--- src/rtl/banco_pkg.sv ---
// Shared types and default parameter values for the parameterised register bank.
// The clear FSM state type is used by the top and visible to the read ports.
package banco_pkg;

   typedef enum logic [0:0] {
      IDLE     = 1'b0,
      CLEARING = 1'b1
   } banco_state_e;

   localparam int DEF_DATA_W    = 16;
   localparam int DEF_NUM_REGS  = 8;
   localparam int DEF_N_RD      = 2;
   localparam int DEF_ZERO_REG0 = 0;

endpackage

--- src/rtl/banco_read_port.sv ---
// One read port of the register bank: address mux, same-cycle write bypass with
// byte merge, optional hard-zero register 0, and registered outputs.
module banco_read_port
   import banco_pkg::*;
#(
   parameter int DATA_W    = DEF_DATA_W,
   parameter int NUM_REGS  = DEF_NUM_REGS,
   parameter int ZERO_REG0 = DEF_ZERO_REG0
) (
   input  logic                                 clk,
   input  logic                                 reset,
   input  logic                                 rd_en_i,
   input  logic [$clog2(NUM_REGS)-1:0]          rd_addr_i,
   input  logic [NUM_REGS-1:0][DATA_W-1:0]      regs_i,
   input  logic [NUM_REGS-1:0]                  written_i,
   input  logic                                 wr_accept_i,
   input  logic [$clog2(NUM_REGS)-1:0]          wr_addr_i,
   input  logic [DATA_W-1:0]                    wr_data_i,
   input  logic [DATA_W/8-1:0]                  wr_be_i,
   output logic [DATA_W-1:0]                    rd_data_o,
   output logic                                 rd_vld_o,
   output logic                                 rd_uninit_o
);

   localparam int AW = $clog2(NUM_REGS);
   localparam int NB = DATA_W / 8;

   logic [DATA_W-1:0] rd_data_d;
   logic              rd_uninit_d;
   logic [DATA_W-1:0] rd_data_q;
   logic              rd_vld_q;
   logic              rd_uninit_q;

   // Next read value: stored word, overlaid by any write landing on the same address.
   always_comb begin
      rd_data_d   = regs_i[rd_addr_i];
      rd_uninit_d = ~written_i[rd_addr_i];
      if (wr_accept_i && (wr_addr_i == rd_addr_i)) begin
         for (int b = 0; b < NB; b++) begin
            if (wr_be_i[b]) begin
               rd_data_d[8*b +: 8] = wr_data_i[8*b +: 8];
            end else begin
               rd_data_d[8*b +: 8] = regs_i[rd_addr_i][8*b +: 8];
            end
         end
         rd_uninit_d = 1'b0;
      end else begin
         rd_uninit_d = ~written_i[rd_addr_i];
      end
      if ((ZERO_REG0 != 0) && (rd_addr_i == {AW{1'b0}})) begin
         rd_data_d   = {DATA_W{1'b0}};
         rd_uninit_d = 1'b0;
      end else begin
         rd_uninit_d = rd_uninit_d;
      end
   end

   // Output registers; data and uninit hold their last value between reads.
   always_ff @(posedge clk) begin
      if (reset) begin
         rd_data_q   <= {DATA_W{1'b0}};
         rd_vld_q    <= 1'b0;
         rd_uninit_q <= 1'b0;
      end else if (rd_en_i) begin
         rd_data_q   <= rd_data_d;
         rd_vld_q    <= 1'b1;
         rd_uninit_q <= rd_uninit_d;
      end else begin
         rd_vld_q    <= 1'b0;
      end
   end

   assign rd_data_o   = rd_data_q;
   assign rd_vld_o    = rd_vld_q;
   assign rd_uninit_o = rd_uninit_q;

endmodule

--- src/rtl/banco_registros_param.sv ---
// Parameterised register bank with byte-enabled writes, N_RD registered read ports
// and a sequential full-bank clear engine that blocks writes while it runs.
module banco_registros_param
   import banco_pkg::*;
#(
   parameter int DATA_W    = DEF_DATA_W,
   parameter int NUM_REGS  = DEF_NUM_REGS,
   parameter int N_RD      = DEF_N_RD,
   parameter int ZERO_REG0 = DEF_ZERO_REG0
) (
   input  logic                                 clk,
   input  logic                                 reset,
   input  logic                                 wr_valid,
   output logic                                 wr_ready,
   input  logic [$clog2(NUM_REGS)-1:0]          wr_addr,
   input  logic [DATA_W-1:0]                    wr_data,
   input  logic [DATA_W/8-1:0]                  wr_be,
   input  logic [N_RD-1:0]                      rd_en,
   input  logic [N_RD*$clog2(NUM_REGS)-1:0]     rd_addr,
   output logic [N_RD*DATA_W-1:0]               rd_data,
   output logic [N_RD-1:0]                      rd_vld,
   output logic [N_RD-1:0]                      rd_uninit,
   input  logic                                 clr_req,
   output logic                                 clr_busy
);

   localparam int AW = $clog2(NUM_REGS);
   localparam int NB = DATA_W / 8;

   banco_state_e                     state_q;
   logic [AW-1:0]                    clr_idx_q;
   logic [NUM_REGS-1:0][DATA_W-1:0]  regs_q;
   logic [NUM_REGS-1:0]              written_q;
   logic                             wr_accept_s;
   logic                             wr_discard_s;
   logic [DATA_W-1:0]                wr_merged_s;

   // Both handshake outputs decode directly from the state register.
   assign clr_busy     = (state_q == CLEARING);
   assign wr_ready     = ~clr_busy;
   assign wr_accept_s  = wr_valid & wr_ready;
   assign wr_discard_s = (ZERO_REG0 != 0) && (wr_addr == {AW{1'b0}});

   // Byte merge of incoming write data over the currently stored word.
   always_comb begin
      wr_merged_s = regs_q[wr_addr];
      for (int b = 0; b < NB; b++) begin
         if (wr_be[b]) begin
            wr_merged_s[8*b +: 8] = wr_data[8*b +: 8];
         end else begin
            wr_merged_s[8*b +: 8] = regs_q[wr_addr][8*b +: 8];
         end
      end
   end

   // Storage, written flags and the clear FSM.
   always_ff @(posedge clk) begin
      if (reset) begin
         regs_q    <= {(NUM_REGS*DATA_W){1'b0}};
         written_q <= {NUM_REGS{1'b0}};
         state_q   <= IDLE;
         clr_idx_q <= {AW{1'b0}};
      end else begin
         case (state_q)
            IDLE: begin
               if (wr_accept_s && !wr_discard_s) begin
                  regs_q[wr_addr]    <= wr_merged_s;
                  written_q[wr_addr] <= 1'b1;
               end
               if (clr_req) begin
                  state_q   <= CLEARING;
                  clr_idx_q <= {AW{1'b0}};
               end
            end
            CLEARING: begin
               regs_q[clr_idx_q]    <= {DATA_W{1'b0}};
               written_q[clr_idx_q] <= 1'b0;
               clr_idx_q            <= clr_idx_q + AW'(1);
               if (clr_idx_q == AW'(NUM_REGS - 1)) begin
                  state_q <= IDLE;
               end
            end
            default: begin
               state_q   <= IDLE;
               clr_idx_q <= {AW{1'b0}};
            end
         endcase
      end
   end

   for (genvar p = 0; p < N_RD; p++) begin : g_rd
      banco_read_port #(
         .DATA_W    (DATA_W),
         .NUM_REGS  (NUM_REGS),
         .ZERO_REG0 (ZERO_REG0)
      ) u_rd (
         .clk         (clk),
         .reset       (reset),
         .rd_en_i     (rd_en[p]),
         .rd_addr_i   (rd_addr[p*AW +: AW]),
         .regs_i      (regs_q),
         .written_i   (written_q),
         .wr_accept_i (wr_accept_s),
         .wr_addr_i   (wr_addr),
         .wr_data_i   (wr_data),
         .wr_be_i     (wr_be),
         .rd_data_o   (rd_data[p*DATA_W +: DATA_W]),
         .rd_vld_o    (rd_vld[p]),
         .rd_uninit_o (rd_uninit[p])
      );
   end

endmodule

--- config.mk ---
export PLATFORM = ihp-sg13g2
export DESIGN_NAME = banco_registros_param
export DESIGN_NICKNAME = d
export VERILOG_FILES = /design/src/rtl/banco_pkg.sv /design/src/rtl/banco_read_port.sv /design/src/rtl/banco_registros_param.sv
export SDC_FILE = /design/constraint.sdc
export NUM_CORES = 1
export LEC_CHECK = 0
export BUFFER_PORTS_ARGS = -buffer_cell sg13g2_buf_2
export CORE_ASPECT_RATIO = 1.4
export CORE_MARGIN = 24
export CORE_UTILIZATION = 35
export DETAILED_ROUTE_END_ITERATION = 16
export PLACE_DENSITY = 0.6
export SETUP_SLACK_MARGIN = 0.3
export SLEW_MARGIN = 20
export SYNTH_ARGS = -nofsm -noshare
export SYNTH_HDL_FRONTEND = slang
export SYNTH_SLANG_ARGS = --single-unit
--- constraint.sdc ---
create_clock -name clk -period 1.4 [get_ports clk]
set_input_delay 0.35 -clock clk [delete_from_list [all_inputs] [get_ports clk]]
set_output_delay 0.35 -clock clk [all_outputs]
set_load 0.005 [all_outputs]
--- ihp-sg13g2_excerpts/config.mk ---
# Some lines of ihp-sg13g2/config.mk
# The design's config.mk overrides what is set with ?=.
export DONT_USE_CELLS += \
sg13g2_lgcp_1 \
sg13g2_sighold \
sg13g2_slgcp_1 \
sg13g2_dfrbp_2
export IO_PLACER_V ?= Metal2
export IO_PLACER_H ?= Metal3
export MIN_ROUTING_LAYER    ?= Metal2
export MAX_ROUTING_LAYER    ?= Metal5
--- ihp-sg13g2_excerpts/tech.lef ---
# Some lines of ihp-sg13g2/lef/sg13g2_tech.lef
LAYER Metal1
  TYPE ROUTING ;
  DIRECTION HORIZONTAL ;
  PITCH 0.42 ;
  WIDTH 0.16 ;
END Metal1
LAYER Metal2
  TYPE ROUTING ;
  DIRECTION VERTICAL ;
  PITCH 0.48 ;
  WIDTH 0.20 ;
END Metal2
LAYER Metal3
  TYPE ROUTING ;
  DIRECTION HORIZONTAL ;
  PITCH 0.42 ;
  WIDTH 0.20 ;
END Metal3
LAYER Metal4
  TYPE ROUTING ;
  DIRECTION VERTICAL ;
  PITCH 0.48 ;
  WIDTH 0.20 ;
END Metal4
LAYER Metal5
  TYPE ROUTING ;
  DIRECTION HORIZONTAL ;
  PITCH 0.42 ;
  WIDTH 0.20 ;
END Metal5
# Some lines of ihp-sg13g2/lef/sg13g2_stdcell.lef
SITE CoreSite
  CLASS CORE ;
  SIZE 0.48 BY 3.78 ;
END CoreSite
--- ihp-sg13g2_excerpts/setRC.tcl ---
# Some lines of ihp-sg13g2/setRC.tcl
# Resistance in kohm and capacitance in pF, per um of wire. Final timing uses extracted values instead.
set_layer_rc -layer Metal2 -resistance 2.53519E-03 -capacitance 1.69121E-04
set_layer_rc -layer Metal3 -resistance 1.54329E-03 -capacitance 1.82832E-04
set_layer_rc -layer Metal4 -resistance 6.31424E-04 -capacitance 1.66454E-04
set_layer_rc -layer Metal5 -resistance 6.84051E-04 -capacitance 8.57431E-05
set_wire_rc -signal -resistance 2.07259E-03 -capacitance 1.73072E-04
set_wire_rc -clock -resistance 2.48603E-03 -capacitance 1.44812E-04
--- ihp-sg13g2_excerpts/cells.lib ---
/* Excerpt of the cell library that the flow read, with its values unchanged. Cells: for some kinds
   of gate, the type with the most total area after synthesis of the first run. Some cells of the
   worst setup path after layout of the first run are included. Delay tables are given for some arcs
   of that path, cut to the rows and columns near its slews and loads. The other tables are samples,
   cut to their first index points. Everything else is left out. */
/* ihp-sg13g2/lib/sg13g2_stdcell_typ_1p20V_25C.lib */
library (sg13g2_stdcell_typ_1p20V_25C) {
  delay_model : table_lookup;
  capacitive_load_unit (1,pf);
  leakage_power_unit : "1pW";
  time_unit : "1ns";
  voltage_unit : "1V";
  nom_temperature : 25;
  nom_voltage : 1.2;
  operating_conditions (sg13g2_stdcell_typ_1p20V_25C) {
    process : 1;
    temperature : 25;
    voltage : 1.2;
  }
  power_lut_template (POWER_7x7ds1) {
    variable_1 : input_transition_time;
    variable_2 : total_output_net_capacitance;
  }
  lu_table_template (TIMING_DELAY_7x7ds1) {
    variable_1 : input_net_transition;
    variable_2 : total_output_net_capacitance;
  }
  power_lut_template (passive_POWER_7x1ds1) {
    variable_1 : input_transition_time;
  }
  cell (sg13g2_buf_8) {
    area : 23.5872;
    pin (X) {
      direction : "output";
      function : "A";
      timing () {
        related_pin : "A";
        timing_sense : positive_unate;
        timing_type : combinational;
        cell_fall (TIMING_DELAY_7x7ds1) {
          index_1 ("0.0186, 0.0966");
          index_2 ("0.001, 0.1872");
          values ( \
            "0.0630408, 0.128584", \
            "0.100198, 0.166951" \
          );
        }
      }
    }
    pin (A) {
      direction : "input";
      capacitance : 0.00856578;
    }
  }
  cell (sg13g2_dfrbpq_1) {
    area : 48.9888;
    cell_leakage_power : 510.516;
    pin (Q) {
      direction : "output";
      function : "IQ";
    }
    pin (CLK) {
      direction : "input";
      capacitance : 0.00276968;
      internal_power () {
        rise_power (passive_POWER_7x1ds1) {
          index_1 ("0.0186, 0.0966");
          values ( \
            "0.0110468, 0.0106605" \
          );
        }
      }
    }
    pin (D) {
      direction : "input";
      capacitance : 0.00141962;
    }
    pin (RESET_B) {
      direction : "input";
      capacitance : 0.00508666;
    }
    ff (IQ,IQN) {
      clear : "RESET_B'";
      clocked_on : "CLK";
      next_state : "D";
    }
  }
  cell (sg13g2_dfrbpq_2) {
    area : 50.8032;
    pin (Q) {
      direction : "output";
      function : "IQ";
      timing () {
        related_pin : "CLK";
        timing_sense : non_unate;
        timing_type : rising_edge;
        cell_fall (TIMING_DELAY_7x7ds1) {
          index_1 ("0.0186, 0.0966");
          index_2 ("0.001, 0.0468");
          values ( \
            "0.166796, 0.229169", \
            "0.204373, 0.266674" \
          );
        }
      }
    }
    pin (CLK) {
      direction : "input";
      capacitance : 0.00277906;
    }
    pin (D) {
      direction : "input";
      capacitance : 0.00142328;
    }
    pin (RESET_B) {
      direction : "input";
      capacitance : 0.00513072;
    }
    ff (IQ,IQN) {
      clear : "RESET_B'";
      clocked_on : "CLK";
      next_state : "D";
    }
  }
  cell (sg13g2_mux4_1) {
    area : 38.1024;
    cell_leakage_power : 464.975;
    pin (X) {
      direction : "output";
      function : "(A0*(!S0*!S1))+(A1*(S0*!S1))+(A2*(!S0*S1))+(A3*(S0*S1))";
      internal_power () {
        related_pin : "S1";
        rise_power (POWER_7x7ds1) {
          index_1 ("0.0186, 0.0966");
          index_2 ("0.001, 0.0234, 0.039");
          values ( \
            "0.00743647, 0.00773567, 0.00778137", \
            "0.00772987, 0.00809227, 0.00811607" \
          );
        }
      }
    }
    pin (A0) {
      direction : "input";
      capacitance : 0.0027824;
    }
    pin (A1) {
      direction : "input";
      capacitance : 0.00275974;
    }
    pin (A2) {
      direction : "input";
      capacitance : 0.00278105;
    }
    pin (A3) {
      direction : "input";
      capacitance : 0.00284281;
    }
    pin (S0) {
      direction : "input";
      capacitance : 0.00824878;
    }
    pin (S1) {
      direction : "input";
      capacitance : 0.00501805;
    }
  }
  cell (sg13g2_nand2_1) {
    area : 7.2576;
    cell_leakage_power : 81.2456;
    pin (Y) {
      direction : "output";
      function : "!(A*B)";
    }
    pin (A) {
      direction : "input";
      capacitance : 0.00288593;
    }
    pin (B) {
      direction : "input";
      capacitance : 0.00297812;
    }
  }
  cell (sg13g2_o21ai_1) {
    area : 9.072;
    cell_leakage_power : 126.64;
    pin (Y) {
      direction : "output";
      function : "!((A1+A2)*B1)";
    }
    pin (A1) {
      direction : "input";
      capacitance : 0.00337155;
    }
    pin (A2) {
      direction : "input";
      capacitance : 0.0033406;
    }
    pin (B1) {
      direction : "input";
      capacitance : 0.00320963;
    }
  }
}
=== Word level (Yosys, flattened, before mapping) ===
Cells that the tools add are included.

* Bitwise operators: 9
* Add/sub/neg operators: 1
* Reduce and logical (&&, ||, !) cells: 4
* Order comparisons: 6
* Eq/ne operators: 5
* Muxes and demuxes: 40

{| class="wikitable"
|+ Operator list
! kind !! number
|-
| 128-bit case mux with 2 select lines || 1
|-
| 16-bit binary-select mux with 3-bit select || 3
|-
| 128-bit AND || 1
|-
| 128-bit bitwise mux || 1
|-
| 128-bit 2-to-1 mux || 1
|-
| 128-bit inverter || 1
|-
| 16-bit 2-to-1 mux || 7
|-
| 16-bit demux with 3-bit select || 2
|-
| 8-bit 2-to-1 mux || 7
|-
| 3-bit by 4-bit < comparator with 1-bit output (second input constant) || 4
|-
| 8-bit case mux with 2 select lines || 1
|-
| 1-bit 2-to-1 mux || 10
|-
| 8-bit AND || 1
|-
| 8-bit inverter || 1
|-
| 8-bit OR || 1
|-
| 1-bit binary-select mux with 3-bit select || 2
|-
| 1-bit demux with 3-bit select || 2
|-
| 3-bit == test || 2
|-
| 3-bit by 1-bit greater-or-equal comparator with 1-bit output (second input constant) || 2
|-
| 3-bit case mux with 2 select lines || 1
|-
| 1-bit logical AND || 4
|-
| 3-bit by 1-bit adder with 3-bit output (second input constant) || 1
|-
| 3-bit == test (second input constant) || 1
|-
| 3-bit 2-to-1 mux || 1
|-
| 5 further kinds || 7
|}

* Flip-flop bits (word level): 176
* Logic and storage cells: 82
* Bits of input ports: 33
* Output and inout bits: 38

=== Logic depth before layout (Yosys ltp) ===
Gate-level depths: netlist of the first run.

* Word-level depth: 7
* Mapped depth: 9
* Gate-level depth less buffers: 5

=== By module ===
A second synthesis of the first run with hierarchy kept.

* Cell total of the unflattened synthesis: 1193
* Area total of the unflattened synthesis: 20686.2 sq um

{| class="wikitable"
|+ By module, submodules not included
! module !! cells an instance !! instances !! area an instance (sq um)
|-
| banco_registros_param || 857 || 1 || 13693.5
|-
| banco_read_port (g_rd[1].u_rd) || 168 || 1 || 3503.6
|-
| banco_read_port (g_rd[0].u_rd) || 168 || 1 || 3489.1
|}

=== Least setup slack after synthesis of the first run ===
OpenSTA, ideal clock, no wires.

* Path kind: input to register
* Start point: in rd_addr[5]
* End point: reg g_rd[1].u_rd.rd_data_q[0]
* Stages on the path: 6
* Data arrival time: 1167 ps
* Setup slack: 107 ps
* Cells stage by stage: buf_2 buf_2 mux4_1 mux2_1 nand2_1 nand3_1

* Longest elaborated chain between the ends: 4

{| class="wikitable"
|+ RTL lines
! what !! line !! text
|-
| from (decl) || banco_registros_param.sv:19 || <nowiki>input logic [N_RD*$clog2(NUM_REGS)-1:0] rd_addr,</nowiki>
|-
| 16-bit binary-select mux with 3-bit select || banco_read_port.sv:36, banco_read_port.sv:43 ||
|-
| 16-bit 2-to-1 mux (not written as such) || banco_read_port.sv:43 || <nowiki>rd_data_d[8*b +: 8] = regs_i[rd_addr_i][8*b +: 8];</nowiki>
|-
| 8-bit 2-to-1 mux || banco_read_port.sv:40 || <nowiki>if (wr_be_i[b]) begin</nowiki>
|-
| 16-bit 2-to-1 mux (*) || banco_read_port.sv:38 || <nowiki>if (wr_accept_i && (wr_addr_i == rd_addr_i)) begin</nowiki>
|-
| to (signal assigned) || banco_read_port.sv:61 || <nowiki>rd_data_q <= {DATA_W{1'b0}};</nowiki>
|-
| to (signal assigned) || banco_read_port.sv:65 || <nowiki>rd_data_q <= rd_data_d;</nowiki>
|-
| to (decl) || banco_read_port.sv:30 || <nowiki>logic [DATA_W-1:0] rd_data_q;</nowiki>
|}

Mark *: on every way between the ends. The rest lies on a longest branch, timed or not. The select of a mux whose other input is x is not followed.
A chain may end at the register's enable or synchronous reset.

=== Worst setup path in the final report of the first run ===
* Start point: reg state_q, in the netlist clr_busy
* End point: out clr_busy

{| class="wikitable"
|+ RTL lines
! what !! line !! text
|-
| from (decl) || banco_registros_param.sv:30 || <nowiki>banco_state_e state_q;</nowiki>
|-
| from (signal assigned) || banco_registros_param.sv:61 || <nowiki>state_q <= IDLE;</nowiki>
|-
| from (signal assigned) || banco_registros_param.sv:71 || <nowiki>state_q <= CLEARING;</nowiki>
|-
| from (signal assigned) || banco_registros_param.sv:80 || <nowiki>state_q <= IDLE;</nowiki>
|-
| to (decl) || banco_registros_param.sv:24 || <nowiki>output logic clr_busy</nowiki>
|}

No word-level cell between the ends.

=== The excerpt's cells in the synthesized netlist of the first run ===
{| class="wikitable"
|+ Cells by type
! cell type !! number !! total area (sq um)
|-
| dfrbpq_1 || 176 || 8622.0
|-
| mux4_1 || 69 || 2629.1
|-
| o21ai_1 || 173 || 1569.5
|-
| nand2_1 || 167 || 1212.0
|-
| buf_8 || 8 || 188.7
|-
| other types (32) || 458 || 5064.1
|-
| total || 1051 || 19285.4
|}

=== Worst setup path after layout of the first run, arc by arc ===
Extracted parasitics: loads include the wires, and delays are computed at the effective capacitance, not at the whole load.

* Path kind: register to output
* Launch clock arrival: 0.3863 ns

{| class="wikitable"
|+ Arcs
! cell type !! arc !! edge in and out !! wire delay to the input (ns) !! input slew (ns) !! load (pF) !! arc delay (ns) !! output arrival (ns)
|-
| dfrbpq_2 || CLK to Q || rise to fall || 0.0000 || 0.0270 || 0.0250 || 0.2033 || 0.5896
|-
| buf_8 || A to X || fall to fall || 0.0002 || 0.0508 || 0.0223 || 0.0859 || 0.6757
|-
| buf_8 || A to X || fall to fall || 0.0001 || 0.0246 || 0.0164 || 0.0713 || 0.7471
|-
| buf_8 || A to X || fall to fall || 0.0003 || 0.0218 || 0.0089 || 0.0673 || 0.8147
|}

* Data arrival time: 0.8149 ns
* Data required time: 1.0500 ns
* Setup slack: 0.2351 ns

==> results of run 1 <==
logic make-up (layout without fill, tap and decap cells):
logic type,after synthesis,after routing,share of synthesized area [%]
AND/OR/NAND/NOR,334,334,14.70
AO/OA/AOI/OAI,300,300,15.39
flip-flops,176,176,44.71
buffers and inverters,121,415,6.943
multiplexers,113,113,17.77
XOR/XNOR,6,6,0.4516
other,1,176,0.03763
cell type report:
| type | instances | area [um2] |
|---|---|---|
| multi-input cells | 753 | 9578 |
| tie cells | 176 | 1277 |
| flip-flops and latches | 176 | 8633 |
| inverters | 13 | 81.65 |
| fillers | 3127 | 28280 |
| clock buffers | 49 | 1504 |
| clock inverters | 16 | 87.09 |
| repair buffers | 337 | 4516 |
state kept, by name, summed over array words and instances (netlist names):
signal / count
clr_idx_q: 3
g_rd.u_rd.rd_uninit_o: 2
regs_q: 128
g_rd.u_rd.rd_data_o: 32
g_rd.u_rd.rd_vld_o: 2
clr_busy: 1
written_q: 8
timing repair:
action                                  CTS  global route
setup buffers                            19            14
pin swaps                                24            13
resized for setup                        75            50
endpoints found under the setup margin  140           165
critical path, cell delays in order, from the launching register on:
cell and delay [ps]:
dfrbpq_2 200, buf_8 90, buf_8 70, buf_8 70
per-layer routing:
layer   vias up  wire length (um)
Metal1     4806                 -
Metal5        -                 0
Metal4        0              3035
Metal2     4653             28090
Metal3      352             22000
power by group through the flow:
stage                     logic [uW]  clock network (uW)  registers, uW
after global routing            1540                5410           7000
after floorplan                  858                   0           7020
after detailed placement        1330                   0           7050
after global placement          1330                   0           7040
final                           1450                5130           6990
after CTS                       1390                5160           6990
layout by cell type (no fill, tap or decap), types with 41 or more instances in the layout:
cell        n
nand2_1   116
nand2_2    54
buf_8      93
a22oi_1    44
dfrbpq_1  170
buf_4      41
tiehi     176
a21oi_1    46
o21ai_1   173
mux2_1     44
buf_2     122
buf_1      99
mux4_1     69
metrics by stage:
stage | total power, uW | std cells | worst slack (ps) | util (%) | hold slack [ps]
floorplan | 7875 | 1226 | 165.1 | - | 279.3
global placement | 8370 | 1422 | -160.2 | 43.02 | 296.0
detailed placement | 8377 | 1422 | -178.8 | 43.02 | 304.9
CTS | 13540 | 1506 | 197.8 | 46.98 | 119.9
global route | 13950 | 1520 | 157.7 | 47.59 | 114.7
finish | 13580 | 1520 | 235.1 | 47.59 | 155.5
worst max-delay path by stage:
stage,to,depth (start not counted)
6_report,clr_busy,3
4_1_cts,clr_busy,3
3_5_place_dp,regs_q[85],7
5_1_grt,regs_q[30],9
2_1_floorplan,g_rd[0].u_rd.rd_data_o[0],8
3_3_place_gp,regs_q[35],9
==> impl_metrics.tcl, run 1 <==
set metrics [dict create \
    reg2reg_depth 10 \
    drt_wl_total_um 53130 \
    synth_seq_cells 176 \
    slew_headroom_pct 88.32 \
    clk_path_buf_depth 3 \
    cts_max_level 5 \
    drv_fanout 1 \
    max-cap-violations 0 \
    fin_tns_setup_ps 0 \
    tritoncts "done" \
    ys_warn_count 1 \
    synth_top_area_share_pct 44.71 \
    cp-start-kind "register" \
    netlist_top_cells_count "176 x dfrbpq_1, 173 x o21ai_1, 167 x nand2_1" \
    grtUsagemetal2_pct 22.62 \
    ff2ff_setup_slack_ps 240 \
    avgSynthCellArea_um2 18.35 \
    clkTransAtPathRegs_ps 30 \
    grt_pass1_wl_um 77120 \
    clkPwrFrac_pct 37.8 \
    required_ps 1050 \
    dieArea_mm2 0.08026 \
    syn_inst 1051 \
    powerDensity_mw_per_mm2 528.8 \
    yosysMostFrequentCell "dfrbpq_1" \
    die_h_um 325.8 \
    tapCellCount 0 \
    syn_area_mm2 0.01929 \
    cts_root_buf "buf_8" \
    ant_nets 0 \
    synthTopCellsByArea "dfrbpq_1 45%, mux4_1 14%, o21ai_1 8.1%" \
    drtIter0Drc 715 \
    final.min_clock_period_ps 1165 \
    die_w_um 246.4 \
    cts_buffers 49 \
    num_rows 72 \
    hpwl_um 41510 \
    min_path_cells 3 \
    worst_pin_slew_ps 292.8 \
    fin_area_mm2 0.02568 \
    synth.largest_area_cell "dfrbpq_1" \
    vias 9811 \
    grt_overflow 0 \
    n_antenna_cell 0 \
    status "complete, but fails checks" \
    hold_viol 0 \
    insertion_delay_ps 390 \
    synthFlopType "dfrbpq_1" \
    reg2reg_from "clr_busy" \
    cts_hold_buf 0 \
    p_switching_uw 2472 \
    slew_violations 0 \
    final_nets 1539 \
    rsz0062_at_grt "yes" \
    finalSetupViolCount 0 \
    fmax_mhz 858.5 \
    p_seq_share_pct 51.5 \
    drc 0 \
    p_leak_uw 1.946 \
    track_usage_pct 8.645 \
    violations "fanout limit" \
    first_pass_iters 5 \
    critPathMaxFanout 4 \
    cts.sinks 176 \
    irDropWorstVdd_mv 16.02 \
    critical_path_class "reg2out" \
    busiest_layer "Metal2" \
    drive_above_1_share_pct 25.79 \
    place_congestion 0.5443 \
    startpoint "clr_busy" \
    vias_per_cell 6.455 \
    place_area_mm2 0.02321 \
    skew_ps 6.931 \
    swShare_pct 18.20 \
    internal_power_uw 11100 \
    crit_arrival_ps 810 \
    syn2layout_area_growth_pct 33.13 \
    io_pins 71 \
    combPwrFrac_pct 10.7 \
    timing.rr.end "regs_q[122]" \
    metal4_usage_pct 0.3622 \
    global_route.usage.metal3_pct 12.66 \
    core_mm2 0.05395 \
    hp-start "rd_en[1]" \
    cp-end-kind "output port" \
    yosysSeqAreaShare_pct 44.71 \
    wl_per_cell_um 34.95 \
    first_global_vias 9698 \
    grt_antenna_before_repair 0 \
    start_util_pct 35.75 \
    min_period_over_period_pct 83.21 \
    io_buffer_count 70 \
    grt_max_degree 17 \
    hold_end "g_rd[1].u_rd.rd_vld_o" \
    hold_class "in2reg" \
    synth.distinct_cells 37 \
]
Note: power is estimated with default switching activity, not from simulation.
==> run 2, diff against run 1 <==
- clock period: 1.4 -> 1.12 ns (I/O delays scaled with it)
==> run 2 against run 1 <==
Compared with the run above: the flow finishes with violations (fanout limit, setup timing); global-route usage is 0.23 points higher; worst setup slack worse by 300 ps; count of clock-buffer cells in the layout stayed put; core utilization is 3.0 points higher; via count is 3.4% higher; register-to-register slack worse by 300 ps; cell area is 6.4% higher; final cell count is 5.3% higher; combinational power is 39% higher; first-iteration DRC count is 3.1% lower.
==> impl_metrics.tcl, run 2 (synthesis gave the netlist of run 1 again) <==
set metrics [dict create \
    status "complete, but fails checks" \
    die_h_um 325.8 \
    grt_antenna_before_repair 0 \
    track_usage_pct 8.875 \
    largest_reg_flops 128 \
    hold_viol 0 \
    violations "fanout limit, setup timing" \
    first_global_vias 10100 \
    final.min_clock_period_ps 1183 \
    holdWs_ps 103.0 \
    crit_arrival_ps 1440 \
    dieArea_mm2 0.08026 \
    die_w_um 246.4 \
    critical_path_class "reg2reg" \
    slew_headroom_pct 89.82 \
    clk_path_buf_depth 3 \
    wl_metal4_um 3540 \
    grt_overflow 0 \
    layout_common_cells "176 x tiehi, 173 x o21ai_1, 170 x dfrbpq_1" \
    worst_pin_slew_ps 255.3 \
    hold_class "in2reg" \
    skew_ps 12.65 \
    grt_pass1_wl_um 79700 \
    final_nets 1620 \
    insertion_delay_ps 390 \
    drtIter0Drc 693 \
    drv_fanout 1 \
    final_util_pct 50.64 \
    hpwl_um 42350 \
    fmax_mhz 845.0 \
    regMostFlops "regs_q" \
    fin_tns_setup_ps -1020 \
    required_ps 1380 \
    mostFrequentLayoutCell "tiehi" \
    wl_per_cell_um 34.14 \
    powerDensity_mw_per_mm2 630.5 \
    drt_wl_total_um 54660 \
    min_period_over_period_pct 105.7 \
    p_leak_uw 1.890 \
    place_congestion 0.5257 \
    num_rows 72 \
    cts_max_level 5 \
    drive_above_1_share_pct 29.48 \
    clkTransAtPathRegs_ps 30 \
    rsz0062_at_grt "yes" \
    wl_metal2_um 29040 \
    cp-start-kind "register" \
    place_area_mm2 0.02370 \
    cts_root_buf "buf_8" \
    io_buffer_count 70 \
    cts.sinks 176 \
    max-cap-violations 0 \
    first_pass_iters 6 \
    cp-end-kind "register" \
    dr_wl_metal3_um 22030 \
    cts_buffers 49 \
    vias 10140 \
    syn2layout_area_growth_pct 41.66 \
    critPathMaxFanout 6 \
    finalSetupViolCount 53 \
    tapCellCount 0 \
    nFillCells 2970 \
    tritoncts "done" \
    grt_max_degree 17 \
    drc 0 \
    pre_cts_ws_ps -432.3 \
    slew_violations 0 \
    setup_ws_ps -63.41 \
    ant_nets 0 \
    io_pins 71 \
    vias_per_cell 6.335 \
    fin_area_mm2 0.02732 \
    n_antenna_cell 0 \
    core_mm2 0.05395 \
    start_util_pct 35.75 \
    irDropWorstVdd_mv 15.87 \
]
==> run 2: timing repair <==
action,in CTS,in global routing
setup buffers,66,17
hold endpoints to repair,0,0
pin swaps,88,32
gates resized for setup,165,48
hold buffers,0,0
setup endpoints to repair,211,212
==> run 2: final cells by class <==
cell class                 count  area [um2]  area share [%]
clock buffer                  49        1504           5.505
inverter                      13       90.72          0.3320
clock inverter                16       87.09          0.3188
tie                          176        1277           4.675
sequential                   176        8633           31.60
timing repair buffer         418        5891           21.56
multi-input combinational    753        9838           36.01
==> run 2: per-stage QoR <==
| step | instances | total power (uW) |
|---|---|---|
| 2_1_floorplan | 1226 | 9872 |
| 3_3_place_gp | 1453 | 10540 |
| 3_5_place_dp | 1453 | 10550 |
| 4_1_cts | 1584 | 17170 |
| 5_1_grt | 1601 | 17690 |
| 6_report | 1601 | 17230 |
==> run 2: worst paths after layout <==
check / start / cells past startpoint / slack [ps] / to
worst max-delay path: clr_busy / 8 / -60 / regs_q[49]
worst min-delay path: wr_data[0] / 3 / 100 / g_rd[1].u_rd.rd_data_o[0]
worst max register to register: clr_busy / 8 / -60 / regs_q[49]
worst min register to register: regs_q[11] / 2 / 310 / regs_q[11]
==> run 2: power breakdown <==
part           total, uW  internal [uW]  switching [uW]
Sequential          8740           8660            78.8
Combinational       2020           1070             949
Clock               6460           4290            2170
==> run 2: worst max-delay path, cell delays in order (launching register included) <==
cell	delay [ps]
dfrbpq_2	220
buf_8	110
buf_8	80
nor2_2	90
nor2b_2	160
nand2_2	130
buf_8	110
buf_8	70
o21ai_1	80
==> run 2: layer usage <==
metal	global-route usage [%]	up-vias	share of wire, %
Metal2	23.45	4756	53
Metal3	12.80	418	40
Metal4	0.3995	2	6.5
Metal1	-	4967	-
Metal5	0	-	0.082
==> run 3, diff against run 2 <==
--- a/config.mk
+++ b/config.mk
@@ -12,2 +12,3 @@
 export DETAILED_ROUTE_END_ITERATION = 16
+export MAX_ROUTING_LAYER = Metal4
 export PLACE_DENSITY = 0.6
==> constraint.sdc (replaced) <==
create_clock -name clk -period 1.12 [get_ports clk]
set_input_delay 0.224 -clock clk [delete_from_list [all_inputs] [get_ports clk]]
set_output_delay 0.224 -clock clk [all_outputs]
set_load 0.005 [all_outputs]
==> run 3 against run 2 <==
Compared with the run above: the flow still finishes with violations (fanout limit, setup timing); final cell count increased by 2.6%; register-to-register slack got worse by 20 ps; total power is 0.30% lower; maximum frequency down 2.0%; core utilization is 0.054 points lower; clock power barely moved; count of clock-buffer cells in the layout is the same; sequential share of layout area hardly changed; critical endpoint is now regs_q[11].
==> impl_metrics.tcl, run 3 (synthesis gave the netlist of run 1 again) <==
set metrics [dict create \
    die_h_um 325.8 \
    place_congestion 0.6774 \
    syn2layout_area_growth_pct 41.51 \
    track_usage_pct 12.37 \
    vias_per_cell 6.430 \
    io_buffer_count 70 \
    largest_reg_flops 128 \
    min_period_over_period_pct 107.8 \
    violations "fanout limit, setup timing" \
    holdWs_ps 38.77 \
    drtIter0Drc 763 \
    slew_headroom_pct 91.65 \
    grt_max_degree 17 \
    finalSetupViolCount 61 \
    grt_overflow 0 \
    critical_path_class "reg2reg" \
    final.min_clock_period_ps 1207 \
    start_util_pct 35.75 \
    drc 0 \
    irDropWorstVdd_mv 28.22 \
    cts_root_buf "buf_8" \
    die_w_um 246.4 \
    wl_per_cell_um 33.68 \
    cp-end-kind "register" \
    required_ps 1360 \
    crit_arrival_ps 1450 \
    insertion_delay_ps 390 \
    n_antenna_cell 0 \
    cts_max_level 5 \
    reg2reg_depth 7 \
    cp-start-kind "register" \
    clk_path_buf_depth 3 \
    status "complete, but fails checks" \
    wl_metal2_um 29150 \
    rsz0062_at_grt "yes" \
    core_mm2 0.05395 \
    grt_antenna_before_repair 0 \
    clkTransAtPathRegs_ps 30 \
    max-cap-violations 0 \
    vias 10560 \
    regMostFlops "regs_q" \
    fmax_mhz 828.5 \
    ff2ff_setup_slack_ps -90 \
    mostFrequentLayoutCell "buf_1" \
    hpwl_um 43010 \
    ant_nets 0 \
    dieArea_mm2 0.08026 \
    worstPathCellList "nand2b_2 > nor2_2 > buf_2 > nand3b_1 > buf_4 > buf_16 > o21ai_1" \
    num_rows 72 \
    tapCellCount 0 \
    final_nets 1662 \
    drv_fanout 1 \
    cp_slowest_cell "dfrbpq_2" \
    cts.sinks 176 \
    drt_wl_total_um 55330 \
    critical-path-max-stage-delay_ps 220 \
    drive_above_1_share_pct 28.67 \
    hold_end "g_rd[1].u_rd.rd_data_o[3]" \
    hold_viol 0 \
    layout_common_cells "182 x buf_1, 176 x tiehi, 173 x o21ai_1" \
    critPathMaxFanout 6 \
    worst_pin_slew_ps 209.4 \
    skew_ps 15.50 \
    io_pins 71 \
    hp-start "wr_data[3]" \
    setup_ws_ps -87.05 \
    tritoncts "done" \
    first_pass_iters 5 \
    timing.rr.end "regs_q[11]" \
    min_path_cells 3 \
    grt_pass1_wl_um 80420 \
    hold_class "in2reg" \
    p_leak_uw 1.890 \
    cts_buffers 49 \
    reg2reg_from "clr_busy" \
    slew_violations 0 \
    power_uw 17170 \
    dr_wl_metal3_um 21580 \
    powerDensity_mw_per_mm2 629.3 \
    wl_metal4_um 4600 \
    first_global_vias 10240 \
]
## run 3: changes by cell type in the layout (fill, tap and decap cells not counted), moves of 2 or more
cell | previous run | this run
a21oi_1 | 36 | 38
buf_8 | 120 | 115
buf_16 | 44 | 34
nand2_2 | 107 | 90
buf_1 | 162 | 182
buf_4 | 21 | 37
buf_2 | 120 | 135
nand2_1 | 63 | 80
a21oi_2 | 16 | 14
dlygate4sd3_1 | 0 | 6
## run 3: repair_timing
item                                    CTS  global route
pin swaps                                71            29
endpoints found under the hold margin     0             6
setup buffers                            57            34
hold buffers                              0             6
endpoints found under the setup margin  210           212
resized for setup                       102            84
## run 3: through the flow
stage | instances | setup WS [ps] | area (um2) | TNS (ps) | utilization [%]
2_1_floorplan | 1226 | 11.12 | 21180 | 0 | -
3_3_place_gp | 1480 | -321.2 | 23770 | -36180 | 44.05
3_5_place_dp | 1481 | -527.3 | 23770 | -60720 | 44.06
4_1_cts | 1603 | -57.92 | 26370 | -1749 | 48.87
5_1_grt | 1643 | -174.1 | 27290 | -12150 | 50.59
6_report | 1643 | -87.05 | 27290 | -1708 | 50.59
## run 3: per-layer routing
layer | up-vias | share of wire (%) | global-route usage, %
Metal2 | 5001 | 53 | 23.77
Metal1 | 5044 | - | -
Metal5 | - | 0 | -
Metal3 | 519 | 39 | 12.42
Metal4 | 0 | 8.3 | 0.9161
## run 3: worst max-delay path by stage
stage | endpoint | cells past startpoint | slack [ps] | start
floorplan | g_rd[0].u_rd.rd_data_o[0] | 8 | 10 | wr_addr[1]
global placement | regs_q[76] | 10 | -320 | wr_addr[0]
detailed placement | regs_q[12] | 10 | -530 | wr_addr[1]
CTS | regs_q[97] | 7 | -60 | clr_busy
global route | regs_q[5] | 7 | -170 | clr_busy
finish | regs_q[11] | 7 | -90 | clr_busy
## run 3: layout make-up
class | instances | area, um2
Tie cell | 176 | 1277
Timing Repair Buffer | 460 | 5931
Fill cell | 2971 | 26660
Clock inverter | 16 | 87.09
Inverter | 13 | 90.72
Sequential cell | 176 | 8633
Multi-Input combinational cell | 753 | 9769
Clock buffer | 49 | 1504
## run 3: worst max-delay path, delay by kind of cell, from the launching register on
kind	cells	cell delay, ps
AOI/OAI and AO/OA	1	90
buffers and inverters	3	340
DFF	1	220
and+or+nand+nor	3	400
## run 3: power by group
| part | internal, uW | switching (uW) |
|---|---|---|
| Clock | 4290 | 2140 |
| Combinational | 1060 | 943 |
| Sequential | 8660 | 79.0 |
| Total | 14000 | 3170 |
